### config.mk
export PLATFORM = asap7
export DESIGN_NAME = wave_monitor
export DESIGN_NICKNAME = d
export VERILOG_FILES = /design/src/rtl/wave_monitor.sv
export SDC_FILE = /design/constraint.sdc
export NUM_CORES = 1
export LEC_CHECK = 0
export ABC_AREA = 1
export BUFFER_PORTS_ARGS = -buffer_cell BUFx2_ASAP7_75t_R
export CORE_ASPECT_RATIO = 0.5
export CORE_MARGIN = 1.2
export CORE_UTILIZATION = 30
export CORNER = TC
export CTS_CLUSTER_DIAMETER = 25
export DETAILED_ROUTE_END_ITERATION = 12
export SYNTH_ARGS = -nofsm -noshare
export SYNTH_HDL_FRONTEND = slang
export SYNTH_SLANG_ARGS = --single-unit
### constraint.sdc
# times in ps, capacitances in fF
create_clock -name clk -period 340 [get_ports clk]
set_input_delay 17 -clock clk [delete_from_list [all_inputs] [get_ports clk]]
set_output_delay 17 -clock clk [all_outputs]
set_load 0.5 [all_outputs]
### src/rtl/wave_monitor.sv
// wave_monitor: receive-side checker for the quarter-wave sine DAC chain.
// Tracks the quadrant of an offset-binary sample stream with hysteresis,
// measures the period between upward crossings and latches per-cycle peaks.
module wave_monitor #(
    parameter int DATA_WIDTH   = 10,
    parameter int MID          = 512,
    parameter int HYST         = 8,
    parameter int PERIOD_WIDTH = 16
) (
    input  logic                    clk,
    input  logic                    rst_n,
    input  logic                    sample_valid,
    input  logic [DATA_WIDTH-1:0]   sample,
    output logic [1:0]              quadrant,
    output logic                    locked,
    output logic [PERIOD_WIDTH-1:0] period,
    output logic                    period_valid,
    output logic [DATA_WIDTH-1:0]   peak_max,
    output logic [DATA_WIDTH-1:0]   peak_min,
    output logic                    overflow
);

    localparam logic [2:0] S_SEEK = 3'd0;
    localparam logic [2:0] S_Q1   = 3'd1;
    localparam logic [2:0] S_Q2   = 3'd2;
    localparam logic [2:0] S_Q3   = 3'd3;
    localparam logic [2:0] S_Q4   = 3'd4;

    // One extra bit keeps MID+HYST and ext+HYST from wrapping.
    localparam int CW = DATA_WIDTH + 1;
    localparam logic [CW-1:0] TH_HI = CW'(MID + HYST);
    localparam logic [CW-1:0] TH_LO = CW'(MID - HYST);
    localparam logic [CW-1:0] HY    = CW'(HYST);

    localparam logic [PERIOD_WIDTH-1:0] CNT_TOP  = '1;
    localparam logic [PERIOD_WIDTH-1:0] CNT_NEAR = CNT_TOP - PERIOD_WIDTH'(1);

    logic [2:0]              state, state_nx;
    logic [DATA_WIDTH-1:0]   ext, ext_nx;
    logic [PERIOD_WIDTH-1:0] cnt;
    logic                    armed;
    logic                    uc, pmax_ld, pmin_ld;
    logic [CW-1:0]           s_x, e_x;
    logic                    sat;

    assign s_x = {1'b0, sample};
    assign e_x = {1'b0, ext};
    // The increment that would land on the top value is the saturating one.
    assign sat = armed && (cnt == CNT_NEAR);

    function automatic logic [1:0] quad_of(input logic [2:0] s);
        case (s)
            S_Q2:    quad_of = 2'b01;
            S_Q3:    quad_of = 2'b10;
            S_Q4:    quad_of = 2'b11;
            default: quad_of = 2'b00;
        endcase
    endfunction

    // Next-state and extreme tracking; thresholds use the pre-update ext.
    always_comb begin
        state_nx = state;
        ext_nx   = ext;
        uc       = 1'b0;
        pmax_ld  = 1'b0;
        pmin_ld  = 1'b0;
        case (state)
            S_SEEK: begin
                if (s_x >= TH_HI) begin
                    state_nx = S_Q1;
                    ext_nx   = sample;
                end else if (s_x <= TH_LO) begin
                    state_nx = S_Q3;
                    ext_nx   = sample;
                end
            end
            S_Q1: begin
                if (s_x + HY <= e_x) begin
                    state_nx = S_Q2;
                    pmax_ld  = 1'b1;
                end else if (s_x > e_x) begin
                    ext_nx = sample;
                end
            end
            S_Q2: begin
                if (s_x <= TH_LO) begin
                    state_nx = S_Q3;
                    ext_nx   = sample;
                end
            end
            S_Q3: begin
                if (s_x >= e_x + HY) begin
                    state_nx = S_Q4;
                    pmin_ld  = 1'b1;
                end else if (s_x < e_x) begin
                    ext_nx = sample;
                end
            end
            S_Q4: begin
                if (s_x >= TH_HI) begin
                    state_nx = S_Q1;
                    ext_nx   = sample;
                    uc       = 1'b1;
                end
            end
            default: state_nx = S_SEEK;
        endcase
    end

    // Registered FSM, peaks and period measurement, advanced on valid samples.
    always_ff @(posedge clk or negedge rst_n) begin
        if (!rst_n) begin
            state        <= S_SEEK;
            ext          <= '0;
            quadrant     <= 2'b00;
            peak_max     <= '0;
            peak_min     <= '0;
            cnt          <= '0;
            armed        <= 1'b0;
            period       <= '0;
            period_valid <= 1'b0;
            locked       <= 1'b0;
            overflow     <= 1'b0;
        end else begin
            period_valid <= 1'b0;
            if (sample_valid) begin
                state    <= state_nx;
                ext      <= ext_nx;
                quadrant <= quad_of(state_nx);
                if (pmax_ld) peak_max <= ext;
                if (pmin_ld) peak_min <= ext;
                if (armed) begin
                    if (sat) begin
                        cnt      <= CNT_TOP;
                        overflow <= 1'b1;
                        locked   <= 1'b0;
                        armed    <= 1'b0;
                    end else if (uc) begin
                        period       <= cnt + PERIOD_WIDTH'(1);
                        period_valid <= 1'b1;
                        locked       <= 1'b1;
                        cnt          <= '0;
                    end else begin
                        cnt <= cnt + PERIOD_WIDTH'(1);
                    end
                end else if (uc) begin
                    armed <= 1'b1;
                    cnt   <= '0;
                end
            end
        end
    end

endmodule

### asap7_excerpts/config.mk
# From asap7/config.mk (excerpt)
# A value set with ?= is a default, which the design's own settings replace.
export DONT_USE_CELLS          = *x1p*_ASAP7* *xp*_ASAP7*
export DONT_USE_CELLS          += SDF* ICG*
export PLACE_DENSITY ?= 0.60
export MIN_ROUTING_LAYER       ?= M2
export MIN_CLK_ROUTING_LAYER   ?= M4
export MAX_ROUTING_LAYER       ?= M7
### asap7_excerpts/tech.lef
# From asap7/lef/asap7_tech_1x_201209.lef (excerpt)
LAYER M2
  TYPE ROUTING ;
  DIRECTION HORIZONTAL ;
  WIDTH 0.018 ;
  PITCH 0.045 0.036 ;
END M2
LAYER M3
  TYPE ROUTING ;
  DIRECTION VERTICAL ;
  PITCH 0.036 ;
  WIDTH 0.018 ;
END M3
LAYER M4
  TYPE ROUTING ;
  DIRECTION HORIZONTAL ;
  PITCH 0.048 ;
  WIDTH 0.024 ;
END M4
LAYER M5
  TYPE ROUTING ;
  DIRECTION VERTICAL ;
  PITCH 0.048 ;
  WIDTH 0.024 ;
END M5
LAYER M6
  TYPE ROUTING ;
  DIRECTION HORIZONTAL ;
  PITCH 0.064 ;
  WIDTH 0.032 ;
END M6
LAYER M7
  TYPE ROUTING ;
  DIRECTION VERTICAL ;
  PITCH 0.064 ;
  WIDTH 0.032 ;
  TYPE ROUTING ;
  DIRECTION VERTICAL ;
END M7
# From asap7/lef/asap7sc7p5t_28_R_1x_220121a.lef (excerpt)
SITE asap7sc7p5t
  CLASS CORE ;
  SIZE 0.054 BY 0.270 ;
END asap7sc7p5t
### asap7_excerpts/setRC.tcl
# From asap7/setRC.tcl (excerpt)
# kohm/um and fF/um, for estimates until the routed wires are extracted.
set_layer_rc -layer M2 -resistance 4.62311E-02 -capacitance 1.84542E-01
set_layer_rc -layer M3 -resistance 3.63251E-02 -capacitance 1.53955E-01
set_layer_rc -layer M4 -resistance 2.03083E-02 -capacitance 1.89434E-01
set_layer_rc -layer M5 -resistance 1.93005E-02 -capacitance 1.71593E-01
set_layer_rc -layer M6 -resistance 1.18619E-02 -capacitance 1.76146E-01
set_layer_rc -layer M7 -resistance 1.25311E-02 -capacitance 1.47030E-01
set_wire_rc -signal -resistance 3.23151E-02 -capacitance 1.73323E-01
set_wire_rc -clock -resistance 5.13971E-02 -capacitance 1.44549E-01
### asap7_excerpts/cells.lib
/* Parts of the Liberty data used for synthesis and timing (excerpt, values as in the source).
   Cells: for some kinds of gate, the type with the most total area after synthesis. Some cells of
   the worst setup path after layout are included. Some of that path's arcs have their delay table,
   with only the index points near the path's slews and loads. Where several tables fit an arc's
   edges, the slowest sets its delay; tables that set no delay on this path are left out. The other
   tables are samples, cut to their first index points. Units and nominal conditions, the same in
   each file, are given once. Other cells, attributes and tables are omitted. */
/* asap7/lib/NLDM/asap7sc7p5t_AO_RVT_TT_nldm_211120.lib.gz */
library (asap7sc7p5t_AO_RVT_TT_nldm_211120) {
  delay_model : table_lookup;
  capacitive_load_unit (1,ff);
  leakage_power_unit : "1pW";
  time_unit : "1ps";
  voltage_unit : "1V";
  input_threshold_pct_fall : 50;
  input_threshold_pct_rise : 50;
  nom_temperature : 25;
  nom_voltage : 0.7;
  output_threshold_pct_fall : 50;
  output_threshold_pct_rise : 50;
  slew_lower_threshold_pct_fall : 10;
  slew_lower_threshold_pct_rise : 10;
  slew_upper_threshold_pct_fall : 90;
  slew_upper_threshold_pct_rise : 90;
  operating_conditions (PVT_0P7V_25C) {
    process : 1;
    temperature : 25;
    voltage : 0.7;
  }
  lu_table_template (delay_template_7x7_x1) {
    variable_1 : input_net_transition;
    variable_2 : total_output_net_capacitance;
  }
  cell (AO21x1_ASAP7_75t_R) {
    area : 0.08748;
    pin (Y) {
      direction : output;
      function : "(A1 * A2) + (B)";
      timing () {
        related_pin : "B";
        timing_sense : positive_unate;
        timing_type : combinational;
        when : "(!A1 * A2)";
        cell_rise (delay_template_7x7_x1) {
          index_1 ("5, 10, 20");
          index_2 ("0.72, 1.44");
          values ( \
            "13.7514, 16.8361", \
            "15.5146, 18.6053", \
            "18.483, 21.5831" \
          );
        }
      }
    }
    pin (A1) {
      direction : input;
      capacitance : 0.556025;
      rise_capacitance : 0.556025;
      fall_capacitance : 0.547479;
    }
    pin (A2) {
      direction : input;
      capacitance : 0.57002;
      rise_capacitance : 0.57002;
      fall_capacitance : 0.56961;
    }
    pin (B) {
      direction : input;
      capacitance : 0.570737;
      rise_capacitance : 0.56451;
      fall_capacitance : 0.570737;
    }
  }
}
/* asap7/lib/NLDM/asap7sc7p5t_INVBUF_RVT_TT_nldm_220122.lib.gz */
library (asap7sc7p5t_INVBUF_RVT_TT_nldm_211120) {
  lu_table_template (delay_template_7x7_x1) {
    variable_1 : input_net_transition;
    variable_2 : total_output_net_capacitance;
  }
  cell (BUFx3_ASAP7_75t_R) {
    area : 0.08748;
    pin (Y) {
      direction : output;
      function : "A";
      timing () {
        related_pin : "A";
        timing_sense : positive_unate;
        timing_type : combinational;
        cell_fall (delay_template_7x7_x1) {
          index_1 ("5, 10, 20, 40, 80");
          index_2 ("1.44, 2.88");
          values ( \
            "16.6395, 18.8667", \
            "18.3329, 20.5664", \
            "22.0225, 24.2364", \
            "28.2286, 30.5576", \
            "36.802, 39.3076" \
          );
        }
      }
    }
    pin (A) {
      direction : input;
      capacitance : 0.62959;
      rise_capacitance : 0.62959;
      fall_capacitance : 0.629566;
    }
  }
  cell (INVx1_ASAP7_75t_R) {
    area : 0.04374;
    leakage_power () {
      value : 51.1588;
    }
    pin (Y) {
      direction : output;
      function : "!A";
    }
    pin (A) {
      direction : input;
      capacitance : 0.619928;
      rise_capacitance : 0.619928;
      fall_capacitance : 0.619647;
    }
  }
}
/* asap7/lib/NLDM/asap7sc7p5t_OA_RVT_TT_nldm_211120.lib.gz */
library (asap7sc7p5t_OA_RVT_TT_nldm_211120) {
  lu_table_template (delay_template_7x7_x1) {
    variable_1 : input_net_transition;
    variable_2 : total_output_net_capacitance;
  }
  cell (OAI21x1_ASAP7_75t_R) {
    area : 0.11664;
    leakage_power () {
      value : 140.085;
    }
    pin (Y) {
      direction : output;
      function : "(!A1 * !A2) + (!B)";
      timing () {
        related_pin : "A1";
        timing_sense : negative_unate;
        timing_type : combinational;
        cell_fall (delay_template_7x7_x1) {
          index_1 ("20, 40");
          index_2 ("2.88, 5.76");
          values ( \
            "17.48, 25.8351", \
            "21.3603, 30.4874" \
          );
        }
      }
    }
    pin (A1) {
      direction : input;
      capacitance : 1.1124;
      rise_capacitance : 1.1124;
      fall_capacitance : 1.09705;
    }
    pin (A2) {
      direction : input;
      capacitance : 0.952497;
      rise_capacitance : 0.952497;
      fall_capacitance : 0.952422;
    }
    pin (B) {
      direction : input;
      capacitance : 1.25069;
      rise_capacitance : 1.24855;
      fall_capacitance : 1.25069;
    }
  }
}
/* asap7/lib/NLDM/asap7sc7p5t_SEQ_RVT_TT_nldm_220123.lib */
library (asap7sc7p5t_SEQ_RVT_TT_nldm_220123) {
  lu_table_template (delay_template_7x7) {
    variable_1 : input_net_transition;
    variable_2 : total_output_net_capacitance;
  }
  power_lut_template (passive_power_template_7x1) {
    variable_1 : input_transition_time;
  }
  cell (DFFASRHQNx1_ASAP7_75t_R) {
    area : 0.37908;
    leakage_power () {
      value : 288.555;
    }
    pin (QN) {
      direction : output;
      function : "IQN";
      timing () {
        related_pin : "CLK";
        timing_sense : non_unate;
        timing_type : rising_edge;
        cell_fall (delay_template_7x7) {
          index_1 ("5, 10, 20");
          index_2 ("2.88, 5.76, 11.52");
          values ( \
            "67.2161, 80.6453, 102.26", \
            "68.9454, 82.3745, 103.994", \
            "72.3062, 85.7377, 107.359" \
          );
        }
      }
    }
    pin (CLK) {
      direction : input;
      capacitance : 0.462899;
      rise_capacitance : 0.462899;
      fall_capacitance : 0.461096;
      internal_power () {
        when : "(!D * !RESETN * !SETN * !QN)";
        rise_power (passive_power_template_7x1) {
          index_1 ("5, 10, 20");
          values ( \
            "0.267014, 0.264108, 0.259228" \
          );
        }
      }
    }
    pin (D) {
      direction : input;
      capacitance : 0.561679;
      rise_capacitance : 0.561679;
      fall_capacitance : 0.558755;
    }
    pin (RESETN) {
      direction : input;
      capacitance : 0.73979;
      rise_capacitance : 0.73979;
      fall_capacitance : 0.737324;
    }
    pin (SETN) {
      direction : input;
      capacitance : 1.07945;
      rise_capacitance : 1.07724;
      fall_capacitance : 1.07945;
    }
    ff (IQN,IQNN) {
      clear : "!SETN";
      clocked_on : "CLK";
      next_state : "!D";
      preset : "!RESETN";
    }
  }
}
/* asap7/lib/NLDM/asap7sc7p5t_SIMPLE_RVT_TT_nldm_211120.lib.gz */
library (asap7sc7p5t_SIMPLE_RVT_TT_nldm_211120) {
  lu_table_template (delay_template_7x7_x1) {
    variable_1 : input_net_transition;
    variable_2 : total_output_net_capacitance;
  }
  cell (NAND2x1_ASAP7_75t_R) {
    area : 0.08748;
    leakage_power () {
      value : 91.2355;
    }
    pin (Y) {
      direction : output;
      function : "(!A) + (!B)";
    }
    pin (A) {
      direction : input;
      capacitance : 0.990183;
      rise_capacitance : 0.990183;
      fall_capacitance : 0.953971;
    }
    pin (B) {
      direction : input;
      capacitance : 0.990331;
      rise_capacitance : 0.988843;
      fall_capacitance : 0.990331;
    }
  }
  cell (NOR2x1_ASAP7_75t_R) {
    area : 0.08748;
    leakage_power () {
      value : 82.0628;
    }
    pin (Y) {
      direction : output;
      function : "(!A * !B)";
    }
    pin (A) {
      direction : input;
      capacitance : 1.00136;
      rise_capacitance : 0.963743;
      fall_capacitance : 1.00136;
    }
    pin (B) {
      direction : input;
      capacitance : 1.01718;
      rise_capacitance : 1.01718;
      fall_capacitance : 1.01471;
    }
  }
  cell (NOR2x2_ASAP7_75t_R) {
    area : 0.1458;
    pin (Y) {
      direction : output;
      function : "(!A * !B)";
      timing () {
        related_pin : "B";
        timing_sense : negative_unate;
        timing_type : combinational;
        cell_fall (delay_template_7x7_x1) {
          index_1 ("10, 20, 40");
          index_2 ("1.44, 2.88");
          values ( \
            "9.17407, 11.6296", \
            "11.8038, 14.945", \
            "15.4181, 19.7415" \
          );
        }
      }
    }
    pin (A) {
      direction : input;
      capacitance : 1.93079;
      rise_capacitance : 1.86264;
      fall_capacitance : 1.93079;
    }
    pin (B) {
      direction : input;
      capacitance : 2.05083;
      rise_capacitance : 2.05083;
      fall_capacitance : 2.04352;
    }
  }
  cell (XOR2x2_ASAP7_75t_R) {
    area : 0.16038;
    pin (Y) {
      direction : output;
      function : "(A * !B) + (!A * B)";
      timing () {
        related_pin : "B";
        timing_sense : negative_unate;
        timing_type : combinational;
        when : "A";
        cell_rise (delay_template_7x7_x1) {
          index_1 ("5, 10");
          index_2 ("1.44, 2.88, 5.76");
          values ( \
            "32.5345, 36.3248, 42.84", \
            "34.2749, 38.0655, 44.5554" \
          );
        }
      }
    }
    pin (A) {
      direction : input;
      capacitance : 0.920837;
      rise_capacitance : 0.839147;
      fall_capacitance : 0.920837;
    }
    pin (B) {
      direction : input;
      capacitance : 0.972031;
      rise_capacitance : 0.972031;
      fall_capacitance : 0.964337;
    }
  }
}
Use of the excerpt's cells after synthesis --
Instances and area:
- DFFASRHQNx1 | number 71, area of all instances 26.915 µm²
- OAI21x1 | number 80, area of all instances 9.331 µm²
- NOR2x1 | number 80, area of all instances 6.998 µm²
- NAND2x1 | number 65, area of all instances 5.686 µm²
- INVx1 | number 100, area of all instances 4.374 µm²
- XOR2x2 | number 17, area of all instances 2.726 µm²
- AO21x1 | number 29, area of all instances 2.537 µm²
- BUFx3 | number 12, area of all instances 1.050 µm²
- NOR2x2 | number 6, area of all instances 0.875 µm²
- other types (27) | number 172, area of all instances 19.493 µm²
- total | number 632, area of all instances 79.986 µm²

Cell delays on the worst setup path of the routed design --
With extracted wires. A load is pins plus wire; the timer also models wire resistance, so a delay can differ from the table's value at that load.
Start of the path: path kind register -> register, launch clock arrival 54.7 ps
Arc by arc:
- DFFASRHQNx1 | timing arc CLK->QN, transitions rise->fall, input wire delay 0.0 ps, input slew 15.4 ps, fanout 4, load 4.22 fF, cell delay 76.9 ps
- BUFx3 | timing arc A->Y, transitions fall->fall, input wire delay 0.2 ps, input slew 48.7 ps, fanout 1, load 0.92 fF, cell delay 29.2 ps
- BUFx3 | timing arc A->Y, transitions fall->fall, input wire delay 0.1 ps, input slew 8.5 ps, fanout 2, load 1.93 fF, cell delay 18.5 ps
- XOR2x2 | timing arc B->Y, transitions fall->rise, input wire delay 0.2 ps, input slew 9.3 ps, fanout 2, load 2.08 fF, cell delay 35.6 ps
- XOR2x2 | timing arc A->Y, transitions rise->fall, input wire delay 0.1 ps, input slew 15.5 ps, fanout 1, load 1.27 fF, cell delay 28.9 ps
- AOI21x1 | timing arc A2->Y, transitions fall->rise, input wire delay 0.1 ps, input slew 11.5 ps, fanout 1, load 1.46 fF, cell delay 14.9 ps
- OAI21x1 | timing arc A1->Y, transitions rise->fall, input wire delay 0.2 ps, input slew 21.6 ps, fanout 2, load 2.92 fF, cell delay 17.6 ps
- AOI21x1 | timing arc A1->Y, transitions fall->rise, input wire delay 0.7 ps, input slew 25.5 ps, fanout 2, load 3.29 fF, cell delay 24.9 ps
- NOR2x2 | timing arc B->Y, transitions rise->fall, input wire delay 0.6 ps, input slew 36.6 ps, fanout 2, load 2.49 fF, cell delay 17.8 ps
- BUFx6f | timing arc A->Y, transitions fall->fall, input wire delay 0.1 ps, input slew 18.5 ps, fanout 13, load 12.19 fF, cell delay 25.0 ps
- NOR2x1 | timing arc B->Y, transitions fall->rise, input wire delay 4.3 ps, input slew 24.3 ps, fanout 1, load 0.72 fF, cell delay 13.0 ps
- AO21x1 | timing arc B->Y, transitions rise->rise, input wire delay 0.1 ps, input slew 15.0 ps, fanout 1, load 0.62 fF, cell delay 16.5 ps
At the end point: data arrival time 380.3 ps, required time 377.9 ps, slack -2.4 ps

==> reports/metrics.csv <==
metric;value;unit
outcome;finished, violations left;
violated checks;setup timing;
number of CTS-inserted buffers;9;
maximum buffer depth of the clock tree;2;
via density per instance;6.531;
number of global-route vias before repair;5553;
ANT nets after route;0;
later-pin clock latency in the skew report;55;ps
Netlist Area Pre-Place;79.99;um2
Sw Pwr;721.9;uW
CP Capture Type;register;
setup TNS;-7.771;ps
part of the power in registers;26.9;%
Synth cell types;36;
largest net degree at the start of global routing;53;
CP max FO;13;
Synth Register Bits;71;
post-synthesis adder-cell area fraction;0.6562;%
worst clock skew;3.398;ps
Setup violations, final;6;
wl on M2;655;um
DIE HEIGHT;13.95;um
io pins;54;
Switching Fraction;42.76;%
area post-placement;93.09;um2
Post-Layout Inst Area;98.05;um2
post-synthesis xor/xnor area fraction;4.630;%
Syn Inst Count;632;
Pre-antenna DRT Iters;4;
worst hold path type;input port to asynchronous set/reset pin;
# port buffers;53;
clock-pin slew on the worst setup and hold paths;15;ps
row count;42;
share of cells above drive strength 1;30.47;%
per-cell routed wire length;1.852;um
Antenna diodes;0;
Final Wtd Congestion;0.5495;
DP HPWL;1.301;mm
Area growth syn-to-layout;22.58;%
initial DRC count;106;
minimum clock period;342.4;ps
root buf cell;BUFx8;
full die area;355.5;um2
crit share post-route;100.7;%
dpl ws;-3.812;ps
routed wl M4;102;um
final core utilization;37.59;%
sequential-to-total area share from yosys stat;33.65;%
H-tree depth;3;
CTS tree;built;
routed via count;5950;
post-synthesis compound-gate area fraction;25.39;%
setup ws final;-2.432;ps
Leak;0.07514;uW
CP arrival;380;ps
Pint;966.3;uW
Comb power frac;59.2;%
final max-slew violation count;0;
Avg Cell Area, Syn;0.1266;um2
total of max-cap violations;0;
Starting Density;30.66;%
Simple-Gate Fraction of Synth Area;26.34;%
WP data required;378;ps
Pwr Density;17220;nW/um2
die width;25.49;um
headroom to the max-slew limit;57.52;%
critical path class;register to register;
Max Used Layer;M5;
Total Nets Final;835;
worst vdd ir;0.005535;V
Hold Vio Cnt, Final;0;
worst slew pin tran;135.9;ps
combinational family with the most area after synthesis;simple AND/OR/NAND/NOR gates;
crit start category;register;
global-route wire length before repair;2.692;mm
TritonCTS Sinks;71;
total gr overflow;0;
M3 wire length;886;um
Pwr Total;1688;uW
Yosys Warn Count;1;
drc violations;0;
FMAX;2920;MHz
Core Region;260.9;um2
unrepaired setup endpoints after global routing;true;
routed wire length;1.687;mm
total track usage;5.864;%
clock power share;13.9;%
## metal layers
layer / vias to the layer above / track usage, %
M1: 2325 / -
M2: 3319 / 12.78
M3: 252 / 12.67
M4: 54 / 1.586
M5: 0 / 1.271
M6: 0 / 0
M7: - / 0
## sequential cells by signal, summed over array words and instances, names as in the netlist, 2 cells and up
register,cells
peak_max,10
state,3
quadrant,2
ext,10
period,16
peak_min,10
cnt,16
## metrics by stage
stage	instances	hold WS (ps)
finish	911	7.720
global route	911	7.995
CTS	898	1.694
detailed placement	877	33.41
global placement	877	33.05
floorplan	702	-4.163
## synth_stat cells
cell | n | area share, %
INVx1 | 100 | 5.5
NOR2x1 | 80 | 8.7
OAI21x1 | 80 | 12
DFFASRHQNx1 | 71 | 34
NAND2x1 | 65 | 7.1
AO21x1 | 29 | 3.2
AOI21x1 | 29 | 4.2
AND2x2 | 21 | 2.3
OA21x2 | 20 | 2.6
XOR2x2 | 17 | 3.4
AND3x1 | 12 | 1.3
BUFx3 | 12 | 1.3
INVx2 | 10 | 0.73
OAI22x1 | 10 | 1.8
NAND3x1 | 8 | 1.6
BUFx2 | 7 | 0.64
AO221x1 | 6 | 1.1
NOR2x2 | 6 | 1.1
OR3x1 | 6 | 0.66
NAND2x2 | 5 | 0.91
XNOR2x2 | 5 | 1.0
AND4x1 | 4 | 0.51
BUFx4f | 4 | 0.58
MAJx2 | 4 | 0.66
NOR3x1 | 4 | 0.80
BUFx6f | 3 | 0.55
OR4x1 | 3 | 0.38
AOI211x1 | 2 | 0.44
OR2x2 | 2 | 0.22
AND2x4 | 1 | 0.18
AO22x1 | 1 | 0.16
AOI221x1 | 1 | 0.26
NOR3x2 | 1 | 0.36
OR5x1 | 1 | 0.15
TIEHIx1 | 1 | 0.055
XOR2x1 | 1 | 0.22
## cell type report
type                       instances  area (um2)
clock buffer                      15       2.479
clock inverter                     1     0.08748
fill                            1304       162.8
inverter                         110       4.972
multi-input combinational        424       46.28
sequential                        71       26.91
tap                               84       2.449
tie                               71       3.106
timing repair buffer             135       11.77
## critical path, stage by stage, from the launching register on
cell	delay, ps
DFFASRHQNx1	77
BUFx3	29
BUFx3	19
XOR2x2	36
XOR2x2	29
AOI21x1	15
OAI21x1	18
AOI21x1	25
NOR2x2	18
BUFx6f	25
NOR2x1	13
AO21x1	17
## final timing paths
kind                         startpoint          end  slack (ps)  cells after the start
max                              ext[4]  peak_min[6]          -2                     11
min                               rst_n       cnt[1]           8                      4
max reg2reg                      ext[4]  peak_min[6]          -2                     11
min reg2reg                    overflow     overflow          56                      1
max in group asynchronous         rst_n       ext[2]         282                      4
min in group clk           sample_valid     state[1]           8                      3
## logic make-up (layout without fill, tap and decap cells)
family                     after synthesis  after routing
xor gates and xnor gates                23             23
AOI/OAI and AO/OA                      178            178
DFF                                     71             71
buffers and inverters                  136            261
other                                    1             71
adders and majority gates                4              4
and+or+nand+nor                        219            219
## power groups by stage
stage / logic (uW) / clock network (uW) / registers, uW
after detailed placement: 969 / 0 / 459
after floorplan: 733 / 0 / 452
after global placement: 961 / 0 / 459
after global routing: 1060 / 245 / 461
after CTS: 979 / 236 / 455
final: 1000 / 234 / 454
## placed cells by master, fill, tap and decap left out, types with 2 or more instances in the layout
master and instances:
XNOR2x2 5, NAND2x1 59, OR4x1 3, NOR3x1 4, AO21x1 29, BUFx6f 11
NAND2x2 11, OAI21x1 80, NAND3x1 8, AOI21x1 29, INVx2 11, OAI22x1 10
OR3x1 6, DFFASRHQNx1 71, OA21x2 20, NOR2x1 78, INVx1 99, BUFx2 59
AND2x4 3, AOI211x1 2, AND3x1 12, MAJx2 4, AND4x1 4, TIEHIx1 71
XOR2x2 17, BUFx10 3, BUFx3 65, NOR2x2 8, AND2x2 19, BUFx8 11
AO221x1 6
## what timing repair did
| item | in CTS | in global routing |
|---|---|---|
| cloned | 0 | 2 |
| setup buffers | 2 | 10 |
| gates resized for setup | 2 | 13 |
| pin swaps | 2 | 17 |
| hold buffers | 3 | 1 |
| setup endpoints to repair | 13 | 34 |
| hold endpoints to repair | 21 | 1 |
No activity file was read; power rests on OpenSTA's default activity.
